--- config.mk ---
export PLATFORM = ihp-sg13g2
export DESIGN_NAME = issue_ctrl
export DESIGN_NICKNAME = d
export VERILOG_FILES = /design/src/rtl/issue_ctrl_pkg.sv /design/src/rtl/issue_ctrl_pair_hazard_check.sv /design/src/rtl/issue_ctrl.sv
export SDC_FILE = /design/constraint.sdc
export NUM_CORES = 1
export LEC_CHECK = 0
export BUFFER_PORTS_ARGS = -buffer_cell sg13g2_buf_2
export CORE_MARGIN = 18
export CORE_UTILIZATION = 45
export DETAILED_ROUTE_END_ITERATION = 16
export HOLD_SLACK_MARGIN = 0.12
export PLACE_DENSITY = 0.79
export RECOVER_POWER = 100
export SYNTH_ARGS = -nofsm -noshare
export SYNTH_HDL_FRONTEND = slang
export SYNTH_SLANG_ARGS = --single-unit
--- constraint.sdc ---
create_clock -name clk -period 2.85 [get_ports clk]
set_input_delay 0.7125 -clock clk [delete_from_list [all_inputs] [get_ports clk]]
set_output_delay 0.7125 -clock clk [all_outputs]
set_load 0.02 [all_outputs]
--- src/rtl/issue_ctrl_pkg.sv ---
// Shared RV32 decode helpers: opcode constants, field slices and register-usage predicates.
// Reused by issue_ctrl, pair_hazard_check and the decode stage.
package issue_ctrl_pkg;

  localparam int INSTR_W = 32;

  localparam logic [6:0] OP_BRANCH = 7'b1100011;
  localparam logic [6:0] OP_JAL    = 7'b1101111;
  localparam logic [6:0] OP_JALR   = 7'b1100111;
  localparam logic [6:0] OP_OP     = 7'b0110011;
  localparam logic [6:0] OP_OPIMM  = 7'b0010011;
  localparam logic [6:0] OP_LUI    = 7'b0110111;
  localparam logic [6:0] OP_AUIPC  = 7'b0010111;
  localparam logic [6:0] OP_LOAD   = 7'b0000011;
  localparam logic [6:0] OP_STORE  = 7'b0100011;

  function automatic logic [6:0] opcode_of(input logic [INSTR_W-1:0] instr);
    return instr[6:0];
  endfunction

  function automatic logic [4:0] rd_of(input logic [INSTR_W-1:0] instr);
    return instr[11:7];
  endfunction

  function automatic logic [4:0] rs1_of(input logic [INSTR_W-1:0] instr);
    return instr[19:15];
  endfunction

  function automatic logic [4:0] rs2_of(input logic [INSTR_W-1:0] instr);
    return instr[24:20];
  endfunction

  function automatic logic uses_rs1(input logic [INSTR_W-1:0] instr);
    case (opcode_of(instr))
      OP_LUI, OP_AUIPC, OP_JAL: return 1'b0;
      default:                  return 1'b1;
    endcase
  endfunction

  function automatic logic uses_rs2(input logic [INSTR_W-1:0] instr);
    case (opcode_of(instr))
      OP_OP, OP_STORE, OP_BRANCH: return 1'b1;
      default:                    return 1'b0;
    endcase
  endfunction

  function automatic logic writes_rd(input logic [INSTR_W-1:0] instr);
    case (opcode_of(instr))
      OP_STORE, OP_BRANCH: return 1'b0;
      default:             return 1'b1;
    endcase
  endfunction

  function automatic logic is_ctrl(input logic [INSTR_W-1:0] instr);
    case (opcode_of(instr))
      OP_BRANCH, OP_JAL, OP_JALR: return 1'b1;
      default:                    return 1'b0;
    endcase
  endfunction

  function automatic logic is_alu_only(input logic [INSTR_W-1:0] instr);
    case (opcode_of(instr))
      OP_OP, OP_OPIMM, OP_LUI, OP_AUIPC: return 1'b1;
      default:                           return 1'b0;
    endcase
  endfunction

  // True when instr sources register r through an operand it actually reads.
  function automatic logic reads_reg(input logic [INSTR_W-1:0] instr, input logic [4:0] r);
    return (uses_rs1(instr) && (rs1_of(instr) == r)) ||
           (uses_rs2(instr) && (rs2_of(instr) == r));
  endfunction

endpackage

--- src/rtl/issue_ctrl_pair_hazard_check.sv ---
// Purely combinational dual-issue pairing check and load-use detection
// against the load currently held in decode lane A.
module pair_hazard_check
  import issue_ctrl_pkg::*;
(
  input  logic [INSTR_W-1:0] instr_a,
  input  logic [INSTR_W-1:0] instr_b,
  input  logic [INSTR_W-1:0] instr_ad,
  input  logic               valid_ad,
  output logic               pair,
  output logic               loaduse
);

  logic [4:0] a_rd_s;
  logic [4:0] ld_rd_s;
  logic       raw_s;
  logic       waw_s;
  logic       ld_in_d_s;

  assign a_rd_s    = rd_of(instr_a);
  assign raw_s     = writes_rd(instr_a) && (a_rd_s != 5'd0) && reads_reg(instr_b, a_rd_s);
  assign waw_s     = (rd_of(instr_b) == a_rd_s) && (a_rd_s != 5'd0);
  assign pair      = !is_ctrl(instr_a) && is_alu_only(instr_b) && !raw_s && !waw_s;

  // Only a valid load with a real destination can create a load-use bubble.
  assign ld_rd_s   = rd_of(instr_ad);
  assign ld_in_d_s = valid_ad && (opcode_of(instr_ad) == OP_LOAD) && (ld_rd_s != 5'd0);
  assign loaduse   = ld_in_d_s &&
                     (reads_reg(instr_a, ld_rd_s) || (pair && reads_reg(instr_b, ld_rd_s)));

endmodule

--- src/rtl/issue_ctrl.sv ---
// Dual-issue controller: fetch/decode pipeline register, load-use interlock and fetch steering.
// Optional performance counters are built when ISSUE_PERF_CNT_EN is defined.
module issue_ctrl
  import issue_ctrl_pkg::*;
#(
  parameter int DATA_WIDTH = 32
) (
  input  logic                  clk,
  input  logic                  rst,
  input  logic [DATA_WIDTH-1:0] InstrA,
  input  logic [DATA_WIDTH-1:0] InstrB,
  input  logic                  StallD,
  input  logic                  FlushD,
  output logic                  PCSrc,
  output logic                  IncrSrc,
  output logic [DATA_WIDTH-1:0] InstrAD,
  output logic [DATA_WIDTH-1:0] InstrBD,
  output logic                  ValidAD,
`ifdef ISSUE_PERF_CNT_EN
  output logic                  ValidBD,
  output logic [31:0]           DualCnt,
  output logic [31:0]           SingleCnt,
  output logic [31:0]           StallCnt
`else
  output logic                  ValidBD
`endif
);

  logic [DATA_WIDTH-1:0] instr_ad_r;
  logic [DATA_WIDTH-1:0] instr_bd_r;
  logic                  valid_ad_r;
  logic                  valid_bd_r;
  logic                  pair_s;
  logic                  loaduse_s;
  logic                  hold_s;
  logic                  pcsrc_s;
  logic                  incrsrc_s;

  pair_hazard_check u_pair_hazard_check (
    .instr_a  (InstrA),
    .instr_b  (InstrB),
    .instr_ad (instr_ad_r),
    .valid_ad (valid_ad_r),
    .pair     (pair_s),
    .loaduse  (loaduse_s)
  );

  assign hold_s = StallD | loaduse_s;

  // Fetch steering: hold PC on any hold, advance by 8 only on a pair issue; quiet in reset.
  always_comb begin
    pcsrc_s   = 1'b0;
    incrsrc_s = 1'b0;
    if (rst) begin
      pcsrc_s   = 1'b0;
      incrsrc_s = 1'b0;
    end else begin
      pcsrc_s   = hold_s;
      incrsrc_s = pair_s & ~hold_s;
    end
  end

  assign PCSrc   = pcsrc_s;
  assign IncrSrc = incrsrc_s;

  // Decode-stage registers; flush beats stall, stall beats the load-use bubble.
  always_ff @(posedge clk) begin
    if (rst) begin
      instr_ad_r <= '0;
      instr_bd_r <= '0;
      valid_ad_r <= 1'b0;
      valid_bd_r <= 1'b0;
    end else if (FlushD) begin
      instr_ad_r <= '0;
      instr_bd_r <= '0;
      valid_ad_r <= 1'b0;
      valid_bd_r <= 1'b0;
    end else if (StallD) begin
      instr_ad_r <= instr_ad_r;
      instr_bd_r <= instr_bd_r;
      valid_ad_r <= valid_ad_r;
      valid_bd_r <= valid_bd_r;
    end else if (loaduse_s) begin
      instr_ad_r <= '0;
      instr_bd_r <= '0;
      valid_ad_r <= 1'b0;
      valid_bd_r <= 1'b0;
    end else begin
      instr_ad_r <= InstrA;
      instr_bd_r <= pair_s ? InstrB : '0;
      valid_ad_r <= 1'b1;
      valid_bd_r <= pair_s;
    end
  end

  assign InstrAD = instr_ad_r;
  assign InstrBD = instr_bd_r;
  assign ValidAD = valid_ad_r;
  assign ValidBD = valid_bd_r;

`ifdef ISSUE_PERF_CNT_EN
  logic [31:0] dual_cnt_r;
  logic [31:0] single_cnt_r;
  logic [31:0] stall_cnt_r;

  // Exactly one counter advances on each non-reset, non-flush edge; natural 32-bit wrap.
  always_ff @(posedge clk) begin
    if (rst) begin
      dual_cnt_r   <= 32'd0;
      single_cnt_r <= 32'd0;
      stall_cnt_r  <= 32'd0;
    end else if (FlushD) begin
      dual_cnt_r   <= dual_cnt_r;
      single_cnt_r <= single_cnt_r;
      stall_cnt_r  <= stall_cnt_r;
    end else if (hold_s) begin
      stall_cnt_r  <= stall_cnt_r + 32'd1;
    end else if (pair_s) begin
      dual_cnt_r   <= dual_cnt_r + 32'd1;
    end else begin
      single_cnt_r <= single_cnt_r + 32'd1;
    end
  end

  assign DualCnt   = dual_cnt_r;
  assign SingleCnt = single_cnt_r;
  assign StallCnt  = stall_cnt_r;
`endif

endmodule
### Yosys cells after proc, flatten, opt, wreduce, memory -nomap -nowiden

Index checks and enable logic that the tools add are counted.

| word-level totals | value |
|---|---|
| latch bits | 0 |
| input port bits | 68 |
| output and inout port bits | 68 |
| word-level logic and storage cells | 76 |
| bits in read-only memories | 0 |
| memories | 0 |
| RAM bits | 0 |
| register bits | 66 |

| cells by class | value |
|---|---|
| muxes and demuxes | 14 |
| eq/ne operators | 22 |
| bitwise logic cells | 3 |
| shifts and indexed selects | 0 |
| multiply operators | 0 |
| reductions and logical operators | 33 |
| $lt $le $gt $ge | 0 |
| divide/modulo/power cells | 0 |
| add/sub/neg operators | 0 |

Operators with widths:

| cell | count |
|---|---|
| $mux 32 | 3 |
| $eq 7x6->1 const B | 6 |
| $eq 5x5->1 | 7 |
| $eq 7x7->1 const B | 5 |
| $eq 7x5->1 const B | 3 |
| $logic_and 1x1->1 | 16 |
| $reduce_or 3->1 | 5 |
| $mux 1 | 11 |
| $reduce_bool 5->1 | 2 |
| $eq 7x2->1 const B | 1 |
| $logic_or 1x1->1 | 4 |
| $reduce_or 2->1 | 2 |
| $reduce_or 4->1 | 1 |
| $logic_not 1->1 | 3 |
| $and 1x1->1 | 1 |
| $not 1->1 | 1 |
| $or 1x1->1 | 1 |

### Longest topological paths before layout

| logic depth | value |
|---|---|
| depth in word-level cells | 16 |
| depth in mapped cells | 10 |
| depth with buffers taken out | 7 |

### By module

From an unflattened synthesis, not the netlist that was laid out.

| unflattened totals | value |
|---|---|
| cells, all modules | 345 |
| area, all modules | 5857.5 um^2 |

Modules (own cells, without submodules):

| module | seq. area each (um^2) | instances | cells an instance | area an instance (um^2) |
|---|---|---|---|---|
| issue_ctrl | 3233.3 | 1 | 260 | 4852.3 |
| pair_hazard_check | 0.0 | 1 | 85 | 1005.1 |

### Worst setup path before layout

No wires, ideal clock.

| timing path | value |
|---|---|
| path type | input to output |
| start point | input InstrB[6] |
| end point | output IncrSrc |
| setup slack | 0.395 ns |
| arrival | 1.743 ns |
| data required time | 2.138 ns |
| cell stages on the path | 9 |
| buffers on the path | 2 |
| cell sequence | and2_1 > or4_1 > nor4_2 > a22oi_1 > a221oi_1 > or2_2 > buf_8 > buf_8 > nor2_1 |

| on the way | value |
|---|---|
| word-level cells in the longest chain between the ends | 16 |
| elaborated cells on any way between the ends | 31 |
| those cells by class | eq/ne (7); mux (4); bitwise (3); reduce/logical (17) |

Ends and longest elaborated chain:

| element | line | RTL |
|---|---|---|
| from (decl) | issue_ctrl.sv:11 | `input logic [DATA_WIDTH-1:0] InstrB,` |
| $eq 7x7->1 (tied with other cells) | issue_ctrl_pkg.sv:34 | `case (opcode_of(instr))` |
| $reduce_or 3->1, on equally long branches | issue_ctrl_pkg.sv:34, issue_ctrl_pkg.sv:41 |  |
| $mux 1, on equally long branches | issue_ctrl_pkg.sv:34, issue_ctrl_pkg.sv:41 |  |
| $logic_and 1x1->1, on equally long branches | issue_ctrl_pkg.sv:70, issue_ctrl_pkg.sv:71 |  |
| $logic_or 1x1->1 | issue_ctrl_pkg.sv:70 | `return (uses_rs1(instr) && (rs1_of(instr) == r)) \|\|` |
| $logic_and 1x1->1 | issue_ctrl_pair_hazard_check.sv:21 | `assign raw_s = writes_rd(instr_a) && (a_rd_s != 5'd0) && reads_reg(instr_b, a_rd_s);` |
| $logic_not 1->1 | issue_ctrl_pair_hazard_check.sv:23 | `assign pair = !is_ctrl(instr_a) && is_alu_only(instr_b) && !raw_s && !waw_s;` |
| $logic_and 1x1->1 (2 in series) | issue_ctrl_pair_hazard_check.sv:23 |  |
| $logic_and 1x1->1 | issue_ctrl_pair_hazard_check.sv:29 | `(reads_reg(instr_a, ld_rd_s) \|\| (pair && reads_reg(instr_b, ld_rd_s)));` |
| $logic_or 1x1->1 | issue_ctrl_pair_hazard_check.sv:29 |  |
| $logic_and 1x1->1 | issue_ctrl_pair_hazard_check.sv:28 | `assign loaduse = ld_in_d_s &&` |
| $or 1x1->1 | issue_ctrl.sv:48 | `assign hold_s = StallD \| loaduse_s;` |
| $not 1->1 | issue_ctrl.sv:59 | `incrsrc_s = pair_s & ~hold_s;` |
| $and 1x1->1 * | issue_ctrl.sv:59 |  |
| $mux 1 * | issue_ctrl.sv:54 | `if (rst) begin` |
| to (decl) | issue_ctrl.sv:15 | `output logic IncrSrc,` |

Mark *: on every way between the ends. The rest lies on a longest branch, timed or not.

### Worst setup path in the final report

| timing path | value |
|---|---|
| start point | input InstrA[0] |
| end point | output IncrSrc |

| on the way | value |
|---|---|
| word-level cells in the longest chain between the ends | 15 |
| elaborated cells on any way between the ends | 32 |
| those cells by class | eq/ne (7); mux (5); bitwise (3); reduce/logical (17) |

Ends and longest elaborated chain:

| element | line | RTL |
|---|---|---|
| from (decl) | issue_ctrl.sv:10 | `input logic [DATA_WIDTH-1:0] InstrA,` |
| $eq 7x6->1 or $eq 7x7->1 (tied branches) | issue_ctrl_pkg.sv:41, issue_ctrl_pkg.sv:48, issue_ctrl_pkg.sv:55 |  |
| $reduce_or 2->1 | issue_ctrl_pkg.sv:48 | `case (opcode_of(instr))` |
| $mux 1 | issue_ctrl_pkg.sv:48 |  |
| $logic_and 1x1->1 (2 in series) | issue_ctrl_pair_hazard_check.sv:21 |  |
| $logic_not 1->1 | issue_ctrl_pair_hazard_check.sv:23 |  |
| $logic_and 1x1->1 (2 in series) | issue_ctrl_pair_hazard_check.sv:23 |  |
| $logic_and 1x1->1 | issue_ctrl_pair_hazard_check.sv:29 |  |
| $logic_or 1x1->1 | issue_ctrl_pair_hazard_check.sv:29 |  |
| $logic_and 1x1->1 | issue_ctrl_pair_hazard_check.sv:28 |  |
| $or 1x1->1 | issue_ctrl.sv:48 |  |
| $not 1->1 | issue_ctrl.sv:59 |  |
| $and 1x1->1 * | issue_ctrl.sv:59 |  |
| $mux 1 * | issue_ctrl.sv:54 |  |

Marks and branches as above.

==> impl_results.rst <==
.. list-table::
   :header-rows: 1

   * - Metric
     - Value
   * - Cts bufs inserted
     - 17
   * - Placed cells
     - 579
   * - Synth cell types
     - 33
   * - Switching power
     - 0.352 mW
   * - Fin crit share
     - 93.3%
   * - Via total after detailed routing
     - 3334
   * - Share of the synthesized area in the top cell type
     - 47.9%
   * - Startpoint type of the worst setup path
     - input pin
   * - Total of warnings raised by yosys
     - 1
   * - Maximum ir drop on the vdd rail
     - 3.82 mV
   * - Worst rel slew slack
     - 88.1%
   * - Root buf cell
     - buf_4
   * - Summed instance area of the synthesized netlist
     - 0.00624 mm2
   * - Ratio of cells with drive above 1 in the final layout
     - 14.9%
   * - Antenna viol nets, final
     - 0
   * - Die Area
     - 0.0236 mm2
   * - Worst Setup End Kind
     - primary output
   * - Area of the placeable core
     - 0.0133 mm2
   * - DIE HEIGHT
     - 154 um
   * - Mean Syn Cell Area
     - 16.3 um2
   * - Number of antenna violations at the first check in global routing
     - 0
   * - Weighted congestion at the end of routability-driven global placement
     - 0.516
   * - Kind of cell adding the most delay to the critical path
     - simple AND/OR/NAND/NOR gates
   * - Max-slew violation count
     - 0
   * - Static power due to leakage
     - 363 nW
   * - Pin count of the biggest net entering global routing
     - 17
   * - Global-route wire length before repair
     - 23300 um
   * - Register bit count reported by yosys
     - 61
   * - Proportion of total power due to net switching
     - 17.4%
   * - Critical path required time
     - 2140 ps
   * - Routed Metal3 length
     - 6330 um
   * - Crit Path Class
     - input pin to primary output
   * - Number of hold violations in the final report
     - 0
   * - Fraction of power consumed by the clock network
     - 33.2%
   * - Worst Setup Slack post-DPL
     - 199 ps
   * - Number of instances in the synthesized netlist
     - 382
   * - Worst setup margin
     - 191 ps
   * - Total number of H-tree levels
     - 4
   * - Hold Slack
     - 290 ps
   * - Highest clock rate
     - 376 MHz
   * - Remaining DRCs
     - 0
   * - Failing checks
     - max-fanout violations
   * - Width of the die
     - 154 um
   * - Slew of the pin with the lowest slew margin
     - 298 ps
   * - Detailed Place HPWL
     - 12800 um
   * - Core Util, Final
     - 60.0%
   * - Clock latency reported for the late side of the worst-skew pair
     - 330 ps
   * - Routed wire length per instance
     - 25.8 um
   * - Arrival time of data at the critical path endpoint
     - 1950 ps
   * - Routed length on Metal2
     - 8710 um
   * - Cell depth of the worst setup path
     - 9
   * - Starting DRC count in detailed routing
     - 169
   * - Sequential cell area fraction in the yosys report
     - 47.9%
   * - Min Clock Period, post-route
     - 2660 ps
   * - Max-capacitance violation count
     - 0
   * - Setup Viol. Count Final
     - 0
   * - Top cell type by total area after synthesis
     - dfrbpq_1
   * - Final cell count without fillers
     - 599
   * - Power density of the placed cells
     - 253 mW/mm2
   * - Total routing usage reported by global routing
     - 8.93%
   * - Overflow after GRT
     - 0
   * - Post-Route Skew
     - 4.25 ps
   * - Cells resized by post-CTS repair
     - 0
   * - Hold-fix buffer count after cts
     - 0
   * - Number of max-fanout violations in the final report
     - 1
   * - R2R cell count
     - 9
   * - Tapcells
     - 0
   * - Slowest stage delay, CP
     - 250 ps
   * - Synth top area cells
     - dfrbpq_1 48%, nand3_1 14%, o21ai_1 9.0%
   * - Peak fanout along the critical path
     - 8
   * - Worst hold-check path type
     - flip-flop to flip-flop
   * - I/O pin count
     - 136
   * - Clock Pin Slew Worst Setup and Hold Paths
     - 30 ps
   * - Outcome
     - finished, violations left
   * - Aggregate negative setup slack
     - 0 ps
   * - Clock buffer depth
     - 2
   * - First drt pass iteration count
     - 4
   * - Mean number of vias per cell
     - 5.57
   * - Net count of the finished layout
     - 666
   * - Internal portion of total power
     - 1.67 mW
   * - Number of stages on the worst hold path
     - 2
   * - Worst-path cell with the longest stage delay
     - nor4_1
   * - Part of the power in registers
     - 58.8%
   * - Number of input and output port buffers inserted
     - 133
   * - Combinational group share of total power
     - 8.0%
   * - RSZ-0062 raised after global routing
     - false
   * - Number of global-route vias before repair
     - 3432
   * - Signed area change from the synthesized netlist to the final layout
     - 27.7%
   * - TritonCTS clock tree
     - done
   * - Metal4 routed wirelength
     - 424 um
   * - Total number of clock tree sinks
     - 61
   * - Cells traversed along the worst timing path
     - buf_1 -> nand2_1 -> nor4_1 -> and3_1 -> a22oi_1 -> a221oi_1 -> or2_2 -> nor2_1 -> buf_2
   * - Row Count
     - 30
   * - Buffer count from post-CTS setup fixing
     - 0
   * - Inserted Diodes
     - 0
   * - Detailed Route WL
     - 15500 um
   * - Combined buffer and inverter count along the critical path
     - 2
   * - Starting density of the core
     - 47.0%
-- cell usage in the layout (no fill, tap or decap), types with 4 or more instances in the layout --
cell / instances
buf_1: 108
nand3_1: 96
buf_2: 68
o21ai_1: 62
dfrbpq_1: 61
tiehi: 61
nand2_1: 30
xor2_1: 21
buf_8: 16
xnor2_1: 14
inv_1: 10
nor4_1: 7
nor2_1: 6
nor3_1: 5
a21oi_1: 4
-- stage by stage --
stage / total power [mW] / cell area (um2)
after floorplan: 1.28 / 6680
after global placement: 1.35 / 7680
after detailed placement: 1.36 / 7680
after CTS: 2.03 / 8090
after global routing: 2.09 / 7970
final: 2.02 / 7970
-- cells by family after synthesis --
family,count (synthesis),share of synthesized area [%]
buf+inv,47,8.99
compound gates,72,10.8
flops,61,47.9
xor+xnor,35,8.14
other cells,2,0.233
simple gates,165,23.9
-- synth_stat cells (all sizes together) --
master,count
tiehi,1
nand2b,3
xnor2,14
buf,40
nand4,3
a21oi,5
and3,2
tielo,1
o21ai,62
nor3,5
xor2,21
a221oi,2
dfrbpq,61
nand3b,1
a21o,1
inv,7
nand3,96
or4,2
nor2b,3
or2,3
nor4,8
and2,2
a22oi,2
nand2,31
nor2,6
-- final cells by class --
cell class	instances	area, um2
clock buffer	17	392
tie	63	457
inverter	7	38.1
fill	768	5320
clock inverter	3	16.3
sequential	61	2990
multi-input combinational	272	2670
timing repair buffer	176	1400
-- state kept, by name, summed over array words and instances, names as in the netlist --
name	flops
InstrBD	28
InstrAD	32
ValidAD	1
-- routing by layer --
metal   global-route usage (%)  vias up  share of wire (%)
Metal1                       -     1751                  -
Metal4                   0.116        2                2.7
Metal3                    12.7       83                 41
Metal5                       0        -              0.052
Metal2                    24.4     1498                 56
-- worst reg2reg max path, delay by kind of cell, from the launching register on --
kind	cells	stage delay, ps
xor gates and xnor gates	1	150
DFF	1	310
buffers and inverters	2	380
and+or+nand+nor	3	560
AOI/OAI and AO/OA	3	430
-- power by group through the flow --
stage	Sequential (mW)	Clock (mW)	Combinational, mW
finish	1.19	0.670	0.161
global route	1.19	0.723	0.178
CTS	1.19	0.680	0.162
detailed placement	1.20	0	0.161
global placement	1.20	0	0.157
floorplan	1.20	0	0.0809
-- worst paths after layout --
check                                               from                       end  slack (ps)
worst max-delay path                           InstrA[0]                   IncrSrc         190
worst min register to register  InstrBD[24]$_SDFFE_PP0N_  InstrBD[24]$_SDFFE_PP0N_         290
worst max register to register  InstrAD[11]$_SDFFE_PP0N_  InstrAD[30]$_SDFFE_PP0N_         900
worst min-delay path            InstrBD[24]$_SDFFE_PP0N_  InstrBD[24]$_SDFFE_PP0N_         290
Note: power is estimated with default switching activity, not from simulation.
